$ cat src/rtl/acesso_memoria_dados_pkg.sv
// Shared CPU package: data-memory access FSM states,
// access descriptor and default timeout.
package acesso_memoria_dados_pkg;

  localparam int unsigned LARG_DADO          = 16;
  localparam int unsigned LARG_CONT          = 8;
  localparam int unsigned TIMEOUT_MAX_PADRAO = 15;

  typedef enum logic [1:0] {
    OCIOSO     = 2'd0,
    REQUISICAO = 2'd1,
    ESPERA     = 2'd2,
    FIM        = 2'd3
  } estado_t;

  typedef struct packed {
    logic                 escrita;
    logic [LARG_DADO-1:0] endereco;
    logic [LARG_DADO-1:0] dado;
  } acesso_t;

  // Store wins when both requests arrive together.
  function automatic acesso_t novo_acesso(
    input logic                 esc,
    input logic [LARG_DADO-1:0] ender,
    input logic [LARG_DADO-1:0] dado
  );
    acesso_t a;
    a.escrita  = esc;
    a.endereco = ender;
    a.dado     = dado;
    return a;
  endfunction

endpackage

$ cat src/rtl/acesso_memoria_dados_contador_timeout.sv
// Wait-cycle counter for the data-memory access FSM;
// hit flags the cycle on which the count reaches the limit.
module contador_timeout
  import acesso_memoria_dados_pkg::*;
#(
  parameter int unsigned LARGURA = LARG_CONT
) (
  input  logic               clk,
  input  logic               rst_n,
  input  logic               limpar,
  input  logic               habilitar,
  input  logic [LARGURA-1:0] limite,
  output logic               atingiu
);

  logic [LARGURA-1:0] contagem_q;
  logic [LARGURA-1:0] contagem_d;
  logic [LARGURA:0]   proxima;

  assign proxima = {1'b0, contagem_q}
                 + {{LARGURA{1'b0}}, 1'b1};

  assign atingiu = (proxima == {1'b0, limite});

  always_comb begin
    contagem_d = contagem_q;
    if (limpar) begin
      contagem_d = '0;
    end else if (habilitar) begin
      contagem_d = proxima[LARGURA-1:0];
    end
  end

  always_ff @(posedge clk or negedge rst_n) begin
    if (!rst_n) begin
      contagem_q <= '0;
    end else begin
      contagem_q <= contagem_d;
    end
  end

endmodule

$ cat src/rtl/acesso_memoria_dados.sv
// Data-memory access unit: one outstanding load/store,
// stalls the pipeline and aborts on memory timeout.
module acesso_memoria_dados
  import acesso_memoria_dados_pkg::*;
#(
  parameter int unsigned TIMEOUT_MAX = TIMEOUT_MAX_PADRAO
) (
  input  logic                 clk,
  input  logic                 rst_n,
  input  logic                 req_leitura,
  input  logic                 req_escrita,
  input  logic [LARG_DADO-1:0] endereco,
  input  logic [LARG_DADO-1:0] dado_escrita,
  output logic                 mem_req,
  output logic                 mem_we,
  output logic [LARG_DADO-1:0] mem_addr,
  output logic [LARG_DADO-1:0] mem_wdata,
  input  logic [LARG_DADO-1:0] mem_rdata,
  input  logic                 mem_ready,
  output logic [LARG_DADO-1:0] dado_lido,
  output logic                 stall,
  output logic                 concluido,
  output logic                 erro_timeout
);

  localparam logic [LARG_CONT-1:0] LIMITE =
    LARG_CONT'(TIMEOUT_MAX);

  estado_t              estado_q, estado_d;
  acesso_t              acesso_q, acesso_d;
  logic                 mem_req_q, mem_req_d;
  logic [LARG_DADO-1:0] dado_lido_q, dado_lido_d;
  logic                 concluido_q, concluido_d;
  logic                 erro_q, erro_d;

  logic pedido;
  logic limpar_cont;
  logic habil_cont;
  logic atingiu;

  assign pedido = req_leitura | req_escrita;

  assign limpar_cont = (estado_q == REQUISICAO);
  assign habil_cont  = (estado_q == ESPERA) & ~mem_ready;

  contador_timeout #(
    .LARGURA (LARG_CONT)
  ) u_contador (
    .clk       (clk),
    .rst_n     (rst_n),
    .limpar    (limpar_cont),
    .habilitar (habil_cont),
    .limite    (LIMITE),
    .atingiu   (atingiu)
  );

  always_comb begin
    estado_d    = estado_q;
    acesso_d    = acesso_q;
    mem_req_d   = mem_req_q;
    dado_lido_d = dado_lido_q;
    concluido_d = 1'b0;
    erro_d      = erro_q;
    unique case (estado_q)
      OCIOSO: begin
        if (pedido) begin
          acesso_d  = novo_acesso(req_escrita,
                                  endereco,
                                  dado_escrita);
          mem_req_d = 1'b1;
          estado_d  = REQUISICAO;
        end
      end
      REQUISICAO: begin
        estado_d = ESPERA;
      end
      ESPERA: begin
        // Completion takes priority over an expiring count.
        if (mem_ready) begin
          if (!acesso_q.escrita) begin
            dado_lido_d = mem_rdata;
          end
          mem_req_d   = 1'b0;
          concluido_d = 1'b1;
          estado_d    = FIM;
        end else if (atingiu) begin
          erro_d      = 1'b1;
          mem_req_d   = 1'b0;
          concluido_d = 1'b1;
          estado_d    = FIM;
        end
      end
      FIM: begin
        estado_d = OCIOSO;
      end
      default: begin
        estado_d  = OCIOSO;
        mem_req_d = 1'b0;
      end
    endcase
  end

  always_ff @(posedge clk or negedge rst_n) begin
    if (!rst_n) begin
      estado_q    <= OCIOSO;
      acesso_q    <= '0;
      mem_req_q   <= 1'b0;
      dado_lido_q <= '0;
      concluido_q <= 1'b0;
      erro_q      <= 1'b0;
    end else begin
      estado_q    <= estado_d;
      acesso_q    <= acesso_d;
      mem_req_q   <= mem_req_d;
      dado_lido_q <= dado_lido_d;
      concluido_q <= concluido_d;
      erro_q      <= erro_d;
    end
  end

  assign mem_req      = mem_req_q;
  assign mem_we       = acesso_q.escrita;
  assign mem_addr     = acesso_q.endereco;
  assign mem_wdata    = acesso_q.dado;
  assign dado_lido    = dado_lido_q;
  assign concluido    = concluido_q;
  assign erro_timeout = erro_q;

  // Gated by rst_n so a held request cannot stall during reset.
  assign stall = rst_n & (
      (estado_q == REQUISICAO)
    | (estado_q == ESPERA)
    | ((estado_q == OCIOSO) & pedido));

endmodule

$ cat config.mk
export PLATFORM = asap7
export DESIGN_NAME = acesso_memoria_dados
export DESIGN_NICKNAME = d
export VERILOG_FILES = /design/src/rtl/acesso_memoria_dados_pkg.sv /design/src/rtl/acesso_memoria_dados_contador_timeout.sv /design/src/rtl/acesso_memoria_dados.sv
export SDC_FILE = /design/constraint.sdc
export NUM_CORES = 1
export LEC_CHECK = 0
export BUFFER_PORTS_ARGS = -buffer_cell BUFx3_ASAP7_75t_R
export CAP_MARGIN = 20
export CORE_MARGIN = 1.2
export CORE_UTILIZATION = 47
export CORNER = TC
export CTS_CLUSTER_DIAMETER = 20
export DETAILED_ROUTE_END_ITERATION = 8
export GPL_TIMING_DRIVEN = 0
export PLACE_DENSITY = 0.85
export SETUP_SLACK_MARGIN = 50.0
export SYNTH_ARGS = -nofsm -noshare
export SYNTH_HDL_FRONTEND = slang
export SYNTH_SLANG_ARGS = --single-unit
$ cat constraint.sdc
# times in ps, capacitances in fF
create_clock -name clk -period 250 [get_ports clk]
set_clock_uncertainty 20 [all_clocks]
set_input_delay 50 -clock clk [delete_from_list [all_inputs] [get_ports clk]]
set_output_delay 50 -clock clk [all_outputs]
set_load 5 [all_outputs]
==> impl_results.md, run 1 <==
- Top Family by Delay on Critical Path: flip-flops
- Outcome: complete, but fails checks
- IO buf count: 105
- Maximum capacitance violations: 0
- Syn_area_per_cell: 0.144 um2
- Antenna viol nets, final: 0
- Achievable Freq: 3190 MHz
- Fin crit share: 1.25
- Worst min path class: in2async
- CTS buffer count: 9
- Cell with the most instances after synthesis: DFFASRHQNx1
- Layout area overhead: 66.5%
- Final min period: 314 ps
- RSZ-0062 raised after global routing: yes
- GRT Total Usage: 0.0983
- Gr ovfl total: 0
- Total core area: 85.8 um2
- Post-DP HPWL: 688 um
- Layout Nets: 648
- Top cells by area, synth: DFFASRHQNx1 57%, AO21x1 11%, AND2x2 7.4%
- Arr. time, crit path: 244 ps
- Final TNS setup: -1033 ps
- Final hold viol count: 0
- Most common library cells after synthesis: 62 x DFFASRHQNx1, 61 x INVx1, 53 x AO21x1, 35 x AND2x2, 17 x NOR2x1
- Worst-path clk slew: 30 ps
- Asr flop ratio synth: 1.00
- Layout Cells excl Fill: 667
- Ys Warns: 1
- CP max-delay cell: DFFASRHQNx1
- Per-cell routed wire length: 1.82 um
- CP endpoint kind: output pin
- Die height: 11.8 um
- VDD IR max: 9530 uV
- Violated checks: negative setup slack
- GP Congestion: 0.518
- Crit-path cells: BUFx6f > INVx4 > OR4x1 > OA211x2 > BUFx6f
- Leak pwr: 56.6 nW
- # H-tree levels: 3
- Sequential fraction of the synthesis area: 0.567
- Worst EP required: 180 ps
- Dpl cells: 521
- Max-slew violations: 0
- Die area: 139 um2
- Vias in the first global route: 3,616
- Area leader, netlist: DFFASRHQNx1
- Skew-Pair Late Insertion Delay: 62 ps
- Root buffer cell: BUFx2
- Worst Path Buf+Inv: 3
- Post-layout util: 0.804
- Final setup viols: 52
- Post-synth top area share: 0.567
- Initial DRT Pass Iterations: 4
- Vias/cell: 5.81
- Final worst setup slack: -63.7 ps
- Row count: 34
- 1st-iter DRT viols: 38
- DRT Wirelength: 1220 um
- CTS tree: built
- Gate Count Post-Synth: 287
- Mapped cell area: 41.4 um2
- Clk sinks: 62
- CP peak stage delay: 63 ps
- Via count: 3,878
- Critical path depth: 5
- Measured slew at the worst slew-check pin: 149 ps
- PD cells: 27,800 nW/um2
- First-pass GRT wire length: 1740 um
- Yosys reg bits: 62
- Synth cell types: 27
- Io pins: 106
- Share of layout cells above drive strength 1: 0.546
- CTS max path bufs: 2
- Largest net degree at the start of global routing: 33
- Initial cell density of the core: 0.483
- Most used cell, CP: BUFx6f
- Startpoint Class: flip-flop
- Crit Path Class: reg2out
- R2R depth: 7
- Die width: 11.8 um
- Rel. slew slack: 0.536
- DR DRC count: 0
- Diodes inserted: 0
- Top FF cell, synth: DFFASRHQNx1
- CP max FO: 2
## through the flow
step	setup WS [ps]	power (mW)	hold WS, ps	instance area [um2]
6_report	-63.7	1.91	1.30	69.0
3_5_place_dp	-55.4	1.44	39.9	55.8
2_1_floorplan	11.6	1.17	8.84	44.6
3_3_place_gp	-55.0	1.43	38.9	55.8
5_1_grt	-71.6	1.97	1.08	69.0
4_1_cts	-64.1	1.79	0.535	65.7
## metal layers
| metal | part of all wire | routed length, um | vias to the layer above | GRT usage |
|---|---|---|---|---|
| M2 | 0.31 | 373 | 2063 | 0.202 |
| M3 | 0.53 | 641 | 306 | 0.212 |
| M4 | 0.12 | 149 | 55 | 0.0362 |
| M6 | 0 | 0 | 0 | 0 |
| M7 | 0 | 0 | - | 0 |
| M1 | - | - | 1454 | - |
| M5 | 0.042 | 51 | 0 | 0.0293 |
## timing repair
item,4_1_cts,5_1_grt
pin swaps,9,4
gates resized for setup,22,8
gates cloned,6,0
hold buffers,58,5
setup endpoints to repair,113,114
setup buffers,34,28
endpoints found under the hold margin,52,5
## sequential cells by signal (all words and copies together), names as in the netlist
signal / cells
concluido: 1
dado_lido: 16
mem_req: 1
mem_addr: 16
mem_we: 1
u_contador.contagem_q: 8
mem_wdata: 16
estado_q: 2
erro_timeout: 1
## worst paths after layout
kind / slack [ps] / to / from
max in group asynchronous: 165 / erro_timeout / rst_n
hold / removal: 1 / estado_q[1] / rst_n
setup reg to reg: -31 / mem_wdata[14] / estado_q[1]
hold reg to reg: 38 / u_contador.contagem_q[7] / u_contador.contagem_q[7]
min in group clk: 4 / dado_lido[3] / mem_rdata[3]
setup / recovery: -64 / stall / estado_q[1]
## cell families (layout without fill, tap and decap cells)
logic type / Yosys count / after routing / share of synthesized area
DFF: 62 / 62 / 0.567
and+or+nand+nor: 79 / 79 / 0.174
xor gates and xnor gates: 1 / 1 / 0.00387
other: 1 / 62 / 0.00106
AOI/OAI and AO/OA: 70 / 70 / 0.159
buffers and inverters: 74 / 325 / 0.0943
## power breakdown
group / switching, mW / leakage [nW] / internal (mW)
registers: 0.0610 / 10.4 / 0.460
clock network: 0.103 / 1.76 / 0.0929
logic: 0.596 / 44.4 / 0.602
total: 0.760 / 56.6 / 1.15
## cell type report
class | count | area (um2)
flip-flops and latches | 62 | 23.5
clock buffers | 13 | 1.34
tie cells | 62 | 2.71
multi-input cells | 150 | 14.8
plain buffers | 12 | 1.60
clock inverters | 2 | 0.146
well taps | 68 | 1.98
repair buffers | 236 | 20.1
fillers | 374 | 16.8
inverters | 62 | 2.77
## placed cells by master (no fill, tap or decap), types with 2 or more instances in the layout
master	synthesis	final
OR3x1	2	2
NOR2x2	0	10
INVx3	0	2
OA211x2	3	3
BUFx10	0	3
OA21x2	6	6
NAND2x1	4	3
BUFx6f	3	17
DFFASRHQNx1	62	62
BUFx2	5	75
OAI21x1	4	4
OR5x1	2	2
AO21x1	53	53
AND4x1	2	2
INVx1	61	60
BUFx3	3	166
AOI21x1	2	2
AND2x4	0	2
AND3x1	7	7
OR4x1	4	4
AND4x2	4	4
TIEHIx1	1	62
NOR2x1	17	7
AND2x2	35	33
Note: power is estimated with default switching activity, not from simulation.
==> run 2, diff against run 1 <==
==> constraint.sdc (replaced) <==
# times in ps, capacitances in fF
create_clock -name clk -period 250 [get_ports clk]
set_clock_uncertainty 20 [all_clocks]
set_input_delay 0 -clock clk [delete_from_list [all_inputs] [get_ports clk]]
set_output_delay 0 -clock clk [all_outputs]
set_load 5 [all_outputs]
==> run 2 against run 1 <==
The run ends with negative hold slack, negative setup slack unresolved. Largest power group unchanged. Worst hold slack worse by 1.5 ps. Via count grew 20%. Utilization increased by 8.9 points. Clock power up 12%. Critical endpoint is now dado_lido[5].
==> impl_results.md, run 2 (synthesized netlist as in run 1, its figures left out) <==
- Final worst setup slack: -21.9 ps (was -63.7 ps)
- Worst EP required: 288 ps (was 180 ps)
- Row count: 34 (unchanged)
- Measured slew at the worst slew-check pin: 123 ps (was 149 ps)
- Internal power: 1.09 mW (was 1.15 mW)
- DRT Wirelength: 1570 um (was 1220 um)
- DR DRC count: 0 (unchanged)
- Worst Path Buf+Inv: 4 (was 3)
- Worst-path clk slew: 36 ps (was 30 ps)
- Via count: 4,658 (was 3,878)
- Worst min path class: in2async (unchanged)
- Maximum capacitance violations: 0 (unchanged)
- PD cells: 24,400 nW/um2 (was 27,800 nW/um2)
- Startpoint Class: flip-flop (unchanged)
- Top Family by Delay on Critical Path: buffers and inverters (was flip-flops)
- Vias in the first global route: 3,795 (was 3,616)
- Pre-CTS setup slack: -0.832 ps (was -55.4 ps)
- First-pass GRT wire length: 1810 um (was 1740 um)
- CP max FO: 7 (was 2)
- CP endpoint kind: flip-flop (was output pin)
- GRT Total Usage: 0.102 (was 0.0983)
- Total core area: 85.8 um2 (unchanged)
- Register share of total power: 0.286 (was 0.272)
- Leak pwr: 62.4 nW (was 56.6 nW)
- CTS max path bufs: 2 (unchanged)
- Layout area overhead: 84.9% (was 66.5%)
- Post-DP HPWL: 685 um (was 688 um)
- Arr. time, crit path: 310 ps (was 244 ps)
- Max-slew violations: 0 (unchanged)
- Post-layout util: 0.893 (was 0.804)
- CP max-delay cell: DFFASRHQNx1 (unchanged)
- Layout Nets: 756 (was 648)
- Die height: 11.8 um (unchanged)
- RSZ-0062 raised after global routing: yes (unchanged)
- Share of layout cells above drive strength 1: 0.614 (was 0.546)
- Fin crit share: 1.09 (was 1.25)
- Gr ovfl total: 0 (unchanged)
- 1st-iter DRT viols: 117 (was 38)
- Final min period: 272 ps (was 314 ps)
- Io pins: 106 (unchanged)
- Rel. slew slack: 0.616 (was 0.536)
- Final setup viols: 54 (was 52)
- GP Congestion: 0.518 (about the same)
- Antenna viol nets, final: 0 (unchanged)
- IO buf count: 105 (unchanged)
- Per-cell routed wire length: 2.02 um (was 1.82 um)
- VDD IR max: 8050 uV (was 9530 uV)
- P_sw: 779 uW (was 760 uW)
- Violated checks: negative hold slack, negative setup slack (was negative setup slack)
- Vias/cell: 6.00 (was 5.81)
- Clk pwr share: 0.117 (was 0.102)
- Crit Path Class: reg2reg (was reg2out)
- Switching fraction of total power: 0.416 (was 0.397)
- Initial DRT Pass Iterations: 4 (unchanged)
- CTS buffer count: 9 (unchanged)
- Diodes inserted: 0 (unchanged)
- Final hold slack: -0.220 ps (was 1.30 ps)
- Most used cell, CP: BUFx6f (unchanged)
- Root buffer cell: BUFx2 (unchanged)
- Die width: 11.8 um (unchanged)
- Achievable Freq: 3680 MHz (was 3190 MHz)
- Largest net degree at the start of global routing: 63 (was 33)
- CTS tree: built (unchanged)
- CP peak stage delay: 67 ps (was 63 ps)
- Crit-path cells: BUFx6f > INVx4 > BUFx3 > AND4x2 > BUFx6f > NOR2x1 > AO21x1 (was BUFx6f > INVx4 > OR4x1 > OA211x2 > BUFx6f)
- Most common cell after layout, fill and taps aside: BUFx2 (was BUFx3)
- Skew-Pair Late Insertion Delay: 62 ps (about the same)
- # H-tree levels: 3 (unchanged)
- Power share of the combinational group: 0.597 (was 0.626)
- Die area: 139 um2 (unchanged)
- Final hold viol count: 1 (was 0)
- Initial cell density of the core: 0.483 (unchanged)
- Most frequent cells in the layout: 227 x BUFx2, 119 x BUFx3, 62 x DFFASRHQNx1, 62 x TIEHIx1, 59 x INVx1 (was 166 x BUFx3, 75 x BUFx2, 62 x DFFASRHQNx1, 62 x TIEHIx1, 60 x INVx1)
- Clk sinks: 62 (unchanged)
- Outcome: complete, but fails checks (unchanged)
-- run 2: metrics by stage --
stage	TNS [ps]	cells	area, um2	power, mW
finish	-766	776	76.6	1.87
CTS	-407	660	67.4	1.73
detailed placement	-1.02	521	55.9	1.44
global route	-1123	776	76.6	1.92
floorplan	0	348	44.7	1.17
global placement	0	521	55.9	1.43
-- run 2: layout make-up --
| class | count | area [um2] |
|---|---|---|
| Sequential cell | 62 | 23.5 |
| Timing Repair Buffer | 344 | 27.6 |
| Clock buffer | 15 | 1.59 |
| Clock inverter | 1 | 0.0875 |
| Fill cell | 257 | 9.19 |
| Tie cell | 62 | 2.71 |
| Buffer | 12 | 1.60 |
| Tap cell | 68 | 1.98 |
| Multi-Input combinational cell | 150 | 14.7 |
| Inverter | 62 | 2.78 |
-- run 2: worst paths after layout --
kind	startpoint	to	slack, ps	depth (start not counted)
setup / recovery	estado_q[1]	dado_lido[5]	-22	7
hold / removal	rst_n	mem_addr[3]	-0.2	6
setup reg to reg	estado_q[1]	dado_lido[5]	-22	7
hold reg to reg	u_contador.contagem_q[7]	u_contador.contagem_q[7]	38	1
max in group asynchronous	rst_n	dado_lido[9]	159	6
min in group clk	mem_ready	mem_req	3	5
-- run 2: worst reg2reg max path, stage by stage (launching register included) --
cell and delay, ps:
DFFASRHQNx1 67, BUFx6f 25, INVx4 7, BUFx3 19
AND4x2 56, BUFx6f 35, NOR2x1 15, AO21x1 25
-- run 2: what timing repair did --
action,in CTS,in global routing
gates cloned,4,1
pin swaps,11,4
hold buffers,111,104
setup endpoints to repair,61,69
hold endpoints to repair,122,48
setup buffers,8,11
-- run 2: per-layer routing --
| layer | up-vias | wire [um] | global-route usage |
|---|---|---|---|
| M7 | - | 0 | 0 |
| M3 | 477 | 870 | 0.225 |
| M2 | 2426 | 422 | 0.203 |
| M5 | 0 | 78 | 0.0350 |
| M4 | 84 | 198 | 0.0344 |
| M6 | 0 | 0 | 0 |
| M1 | 1671 | - | - |
-- run 2: power groups by stage --
stage	clock network, mW	registers (mW)	logic [mW]
2_1_floorplan	0	0.528	0.647
3_3_place_gp	0	0.534	0.895
3_5_place_dp	0	0.537	0.903
4_1_cts	0.214	0.526	0.990
5_1_grt	0.227	0.539	1.15
6_report	0.219	0.535	1.12
==> run 3, diff against run 2 <==
Settings changed: TNS_END_PERCENT from default to 30.
==> run 3 against run 2 <==
The run ends with negative setup slack unresolved. Critical endpoint is now mem_wdata[12]. Highest routed layer unchanged. Clock power is 9.6% lower. Sequential power shrank 2%. Maximum frequency increased by 0.64%.
==> impl_results.md, run 3 (synthesized netlist as in run 1, its figures left out) <==
- Most common cell after layout, fill and taps aside: BUFx2 (unchanged)
- CTS max path bufs: 2 (unchanged)
- M2 WL: 399 um (was 422 um)
- Outcome: complete, but fails checks (unchanged)
- Worst EP required: 274 ps (was 288 ps)
- P_sw: 741 uW (was 779 uW)
- Gr ovfl total: 0 (unchanged)
- CP endpoint kind: flip-flop (unchanged)
- DRT Wirelength: 1370 um (was 1570 um)
- Die area: 139 um2 (unchanged)
- Switching fraction of total power: 0.411 (was 0.416)
- Clk pwr share: 0.110 (was 0.117)
- Final hold viol count: 0 (was 1)
- Post-DP HPWL: 660 um (was 685 um)
- Die width: 11.8 um (unchanged)
- CP Capture Point: mem_wdata[12] (was dado_lido[5])
- R2R Path Start: estado_q[1] (unchanged)
- Diodes inserted: 0 (unchanged)
- Arr. time, crit path: 294 ps (was 310 ps)
- GP Congestion: 0.502 (was 0.518)
- Measured slew at the worst slew-check pin: 84.6 ps (was 123 ps)
- Crit Path Class: reg2reg (unchanged)
- Per-cell routed wire length: 1.78 um (was 2.02 um)
- Post-route cell area: 76.0 um2 (was 76.6 um2)
- CP startpoint: estado_q[1] (unchanged)
- PD cells: 23,700 nW/um2 (was 24,400 nW/um2)
- R2R setup slack: -20 ps (was -22 ps)
- M3 WL: 753 um (was 870 um)
- Row count: 34 (unchanged)
- Startpoint Class: flip-flop (unchanged)
- Die height: 11.8 um (unchanged)
- IO buf count: 105 (unchanged)
- Max-slew violations: 0 (unchanged)
- Internal power: 1.06 mW (was 1.09 mW)
- Layout Nets: 749 (was 756)
- Via count: 4,346 (was 4,658)
- Initial cell density of the core: 0.483 (unchanged)
- Final worst setup slack: -20.1 ps (was -21.9 ps)
- Io pins: 106 (unchanged)
- Maximum capacitance violations: 0 (unchanged)
- GRT Total Usage: 0.0983 (was 0.102)
- Final hold slack: 3.12 ps (was -0.220 ps)
- Vias in the first global route: 3,746 (was 3,795)
- Rel. slew slack: 0.736 (was 0.616)
- Share of layout cells above drive strength 1: 0.597 (was 0.614)
- Vias/cell: 5.66 (was 6.00)
- CP max FO: 10 (was 7)
- CTS buffer count: 9 (unchanged)
- Total core area: 85.8 um2 (unchanged)
- Antenna viol nets, final: 0 (unchanged)
- RSZ-0062 raised after global routing: yes (unchanged)
- Final setup viols: 50 (was 54)
- Leak pwr: 61.7 nW (was 62.4 nW)
- Root buffer cell: BUFx2 (unchanged)
- 1st-iter DRT viols: 57 (was 117)
- Largest net degree at the start of global routing: 63 (unchanged)
- Layout area overhead: 83.5% (was 84.9%)
- Achievable Freq: 3700 MHz (was 3680 MHz)
- Fillers: 293 (was 257)
- Crit Reg-Reg Endpoint: mem_wdata[12] (was dado_lido[5])
- DR DRC count: 0 (unchanged)
- Highest Signal Layer: M5 (unchanged)
- Initial DRT Pass Iterations: 3 (was 4)
- Clk sinks: 62 (unchanged)
- M4 wire length: 146 um (was 198 um)
- Most frequent cells in the layout: 227 x BUFx2, 115 x BUFx3, 62 x DFFASRHQNx1, 62 x TIEHIx1, 61 x INVx1 (was 227 x BUFx2, 119 x BUFx3, 62 x DFFASRHQNx1, 62 x TIEHIx1, 59 x INVx1)
- First-pass GRT wire length: 1750 um (was 1810 um)
- Register share of total power: 0.292 (was 0.286)
- Worst min path class: in2reg (was in2async)
- Skew-Pair Late Insertion Delay: 62 ps (about the same)
- # H-tree levels: 3 (unchanged)
- Total power: 1.80 mW (was 1.87 mW)
- Violated checks: negative setup slack (was negative hold slack, negative setup slack)
- Fin crit share: 1.08 (was 1.09)
- R2R depth: 7 (unchanged)
- Final min period: 270 ps (was 272 ps)
- CTS tree: built (unchanged)
- Power share of the combinational group: 0.598 (was 0.597)
- Area after DPL: 55.6 um2 (was 55.9 um2)
- Worst-path clk slew: 31 ps (was 36 ps)
- VDD IR max: 8700 uV (was 8050 uV)
==> run 3: cell types whose count changed in the layout (fill, tap and decap cells not counted), sizes merged <==
cell  before  now
INV       63   64
BUF      371  362
==> run 3: metal layers <==
| metal | vias up | global-route usage |
|---|---|---|
| M1 | 1656 | - |
| M2 | 2294 | 0.196 |
| M3 | 326 | 0.217 |
| M4 | 70 | 0.0333 |
| M5 | 0 | 0.0323 |
| M6 | 0 | 0 |
| M7 | - | 0 |
==> run 3: timing repair <==
| action | 4_1_cts | 5_1_grt |
|---|---|---|
| pin swaps | 23 | 17 |
| endpoints found under the setup margin | 61 | 66 |
| endpoints found under the hold margin | 123 | 48 |
| hold buffers | 112 | 105 |
| setup buffers | 12 | 1 |
| cloned | 2 | 0 |
==> run 3: final cells by class <==
| type | count | area (um2) | area share |
|---|---|---|---|
| Clock buffer | 13 | 1.34 | 0.0177 |
| Tie cell | 62 | 2.71 | 0.0357 |
| Multi-Input combinational cell | 150 | 15.1 | 0.199 |
| Buffer | 12 | 1.60 | 0.0211 |
| Inverter | 62 | 2.76 | 0.0363 |
| Sequential cell | 62 | 23.5 | 0.309 |
| Clock inverter | 2 | 0.146 | 0.00192 |
| Timing Repair Buffer | 337 | 26.8 | 0.353 |
| Tap cell | 68 | 1.98 | 0.0261 |
==> run 3: stage by stage <==
stage	util	setup WS, ps	instances	TNS (ps)
after CTS	0.791	-18.5	662	-368
after global placement	0.648	3.60	521	0
after detailed placement	0.648	-0.850	521	-1.61
after floorplan	-	11.6	348	0
final	0.886	-20.1	768	-575
after global routing	0.886	-25.2	768	-853
==> run 3: worst min path at each step <==
stage	end	startpoint	depth (start not counted)	slack [ps]
2_1_floorplan	concluido	rst_n	0	-41
3_3_place_gp	dado_lido[13]	mem_rdata[13]	2	3
3_5_place_dp	dado_lido[15]	mem_rdata[15]	2	4
4_1_cts	dado_lido[15]	mem_rdata[15]	4	-36
5_1_grt	dado_lido[7]	mem_rdata[7]	6	1
6_report	dado_lido[7]	mem_rdata[7]	6	3
==> run 3: critical path: stages (launching register included) <==
cell         delay [ps]
DFFASRHQNx1          64
BUFx6f               22
BUFx6f               18
AND2x4               20
OA21x2               39
BUFx6f               29
AND2x2               21
AO21x1               17
==> run 3: power groups by stage <==
stage	Clock, mW	Sequential [mW]	Combinational, mW
finish	0.198	0.526	1.08
global route	0.207	0.533	1.11
CTS	0.197	0.522	1.01
detailed placement	0	0.535	0.892
global placement	0	0.532	0.885
floorplan	0	0.527	0.638
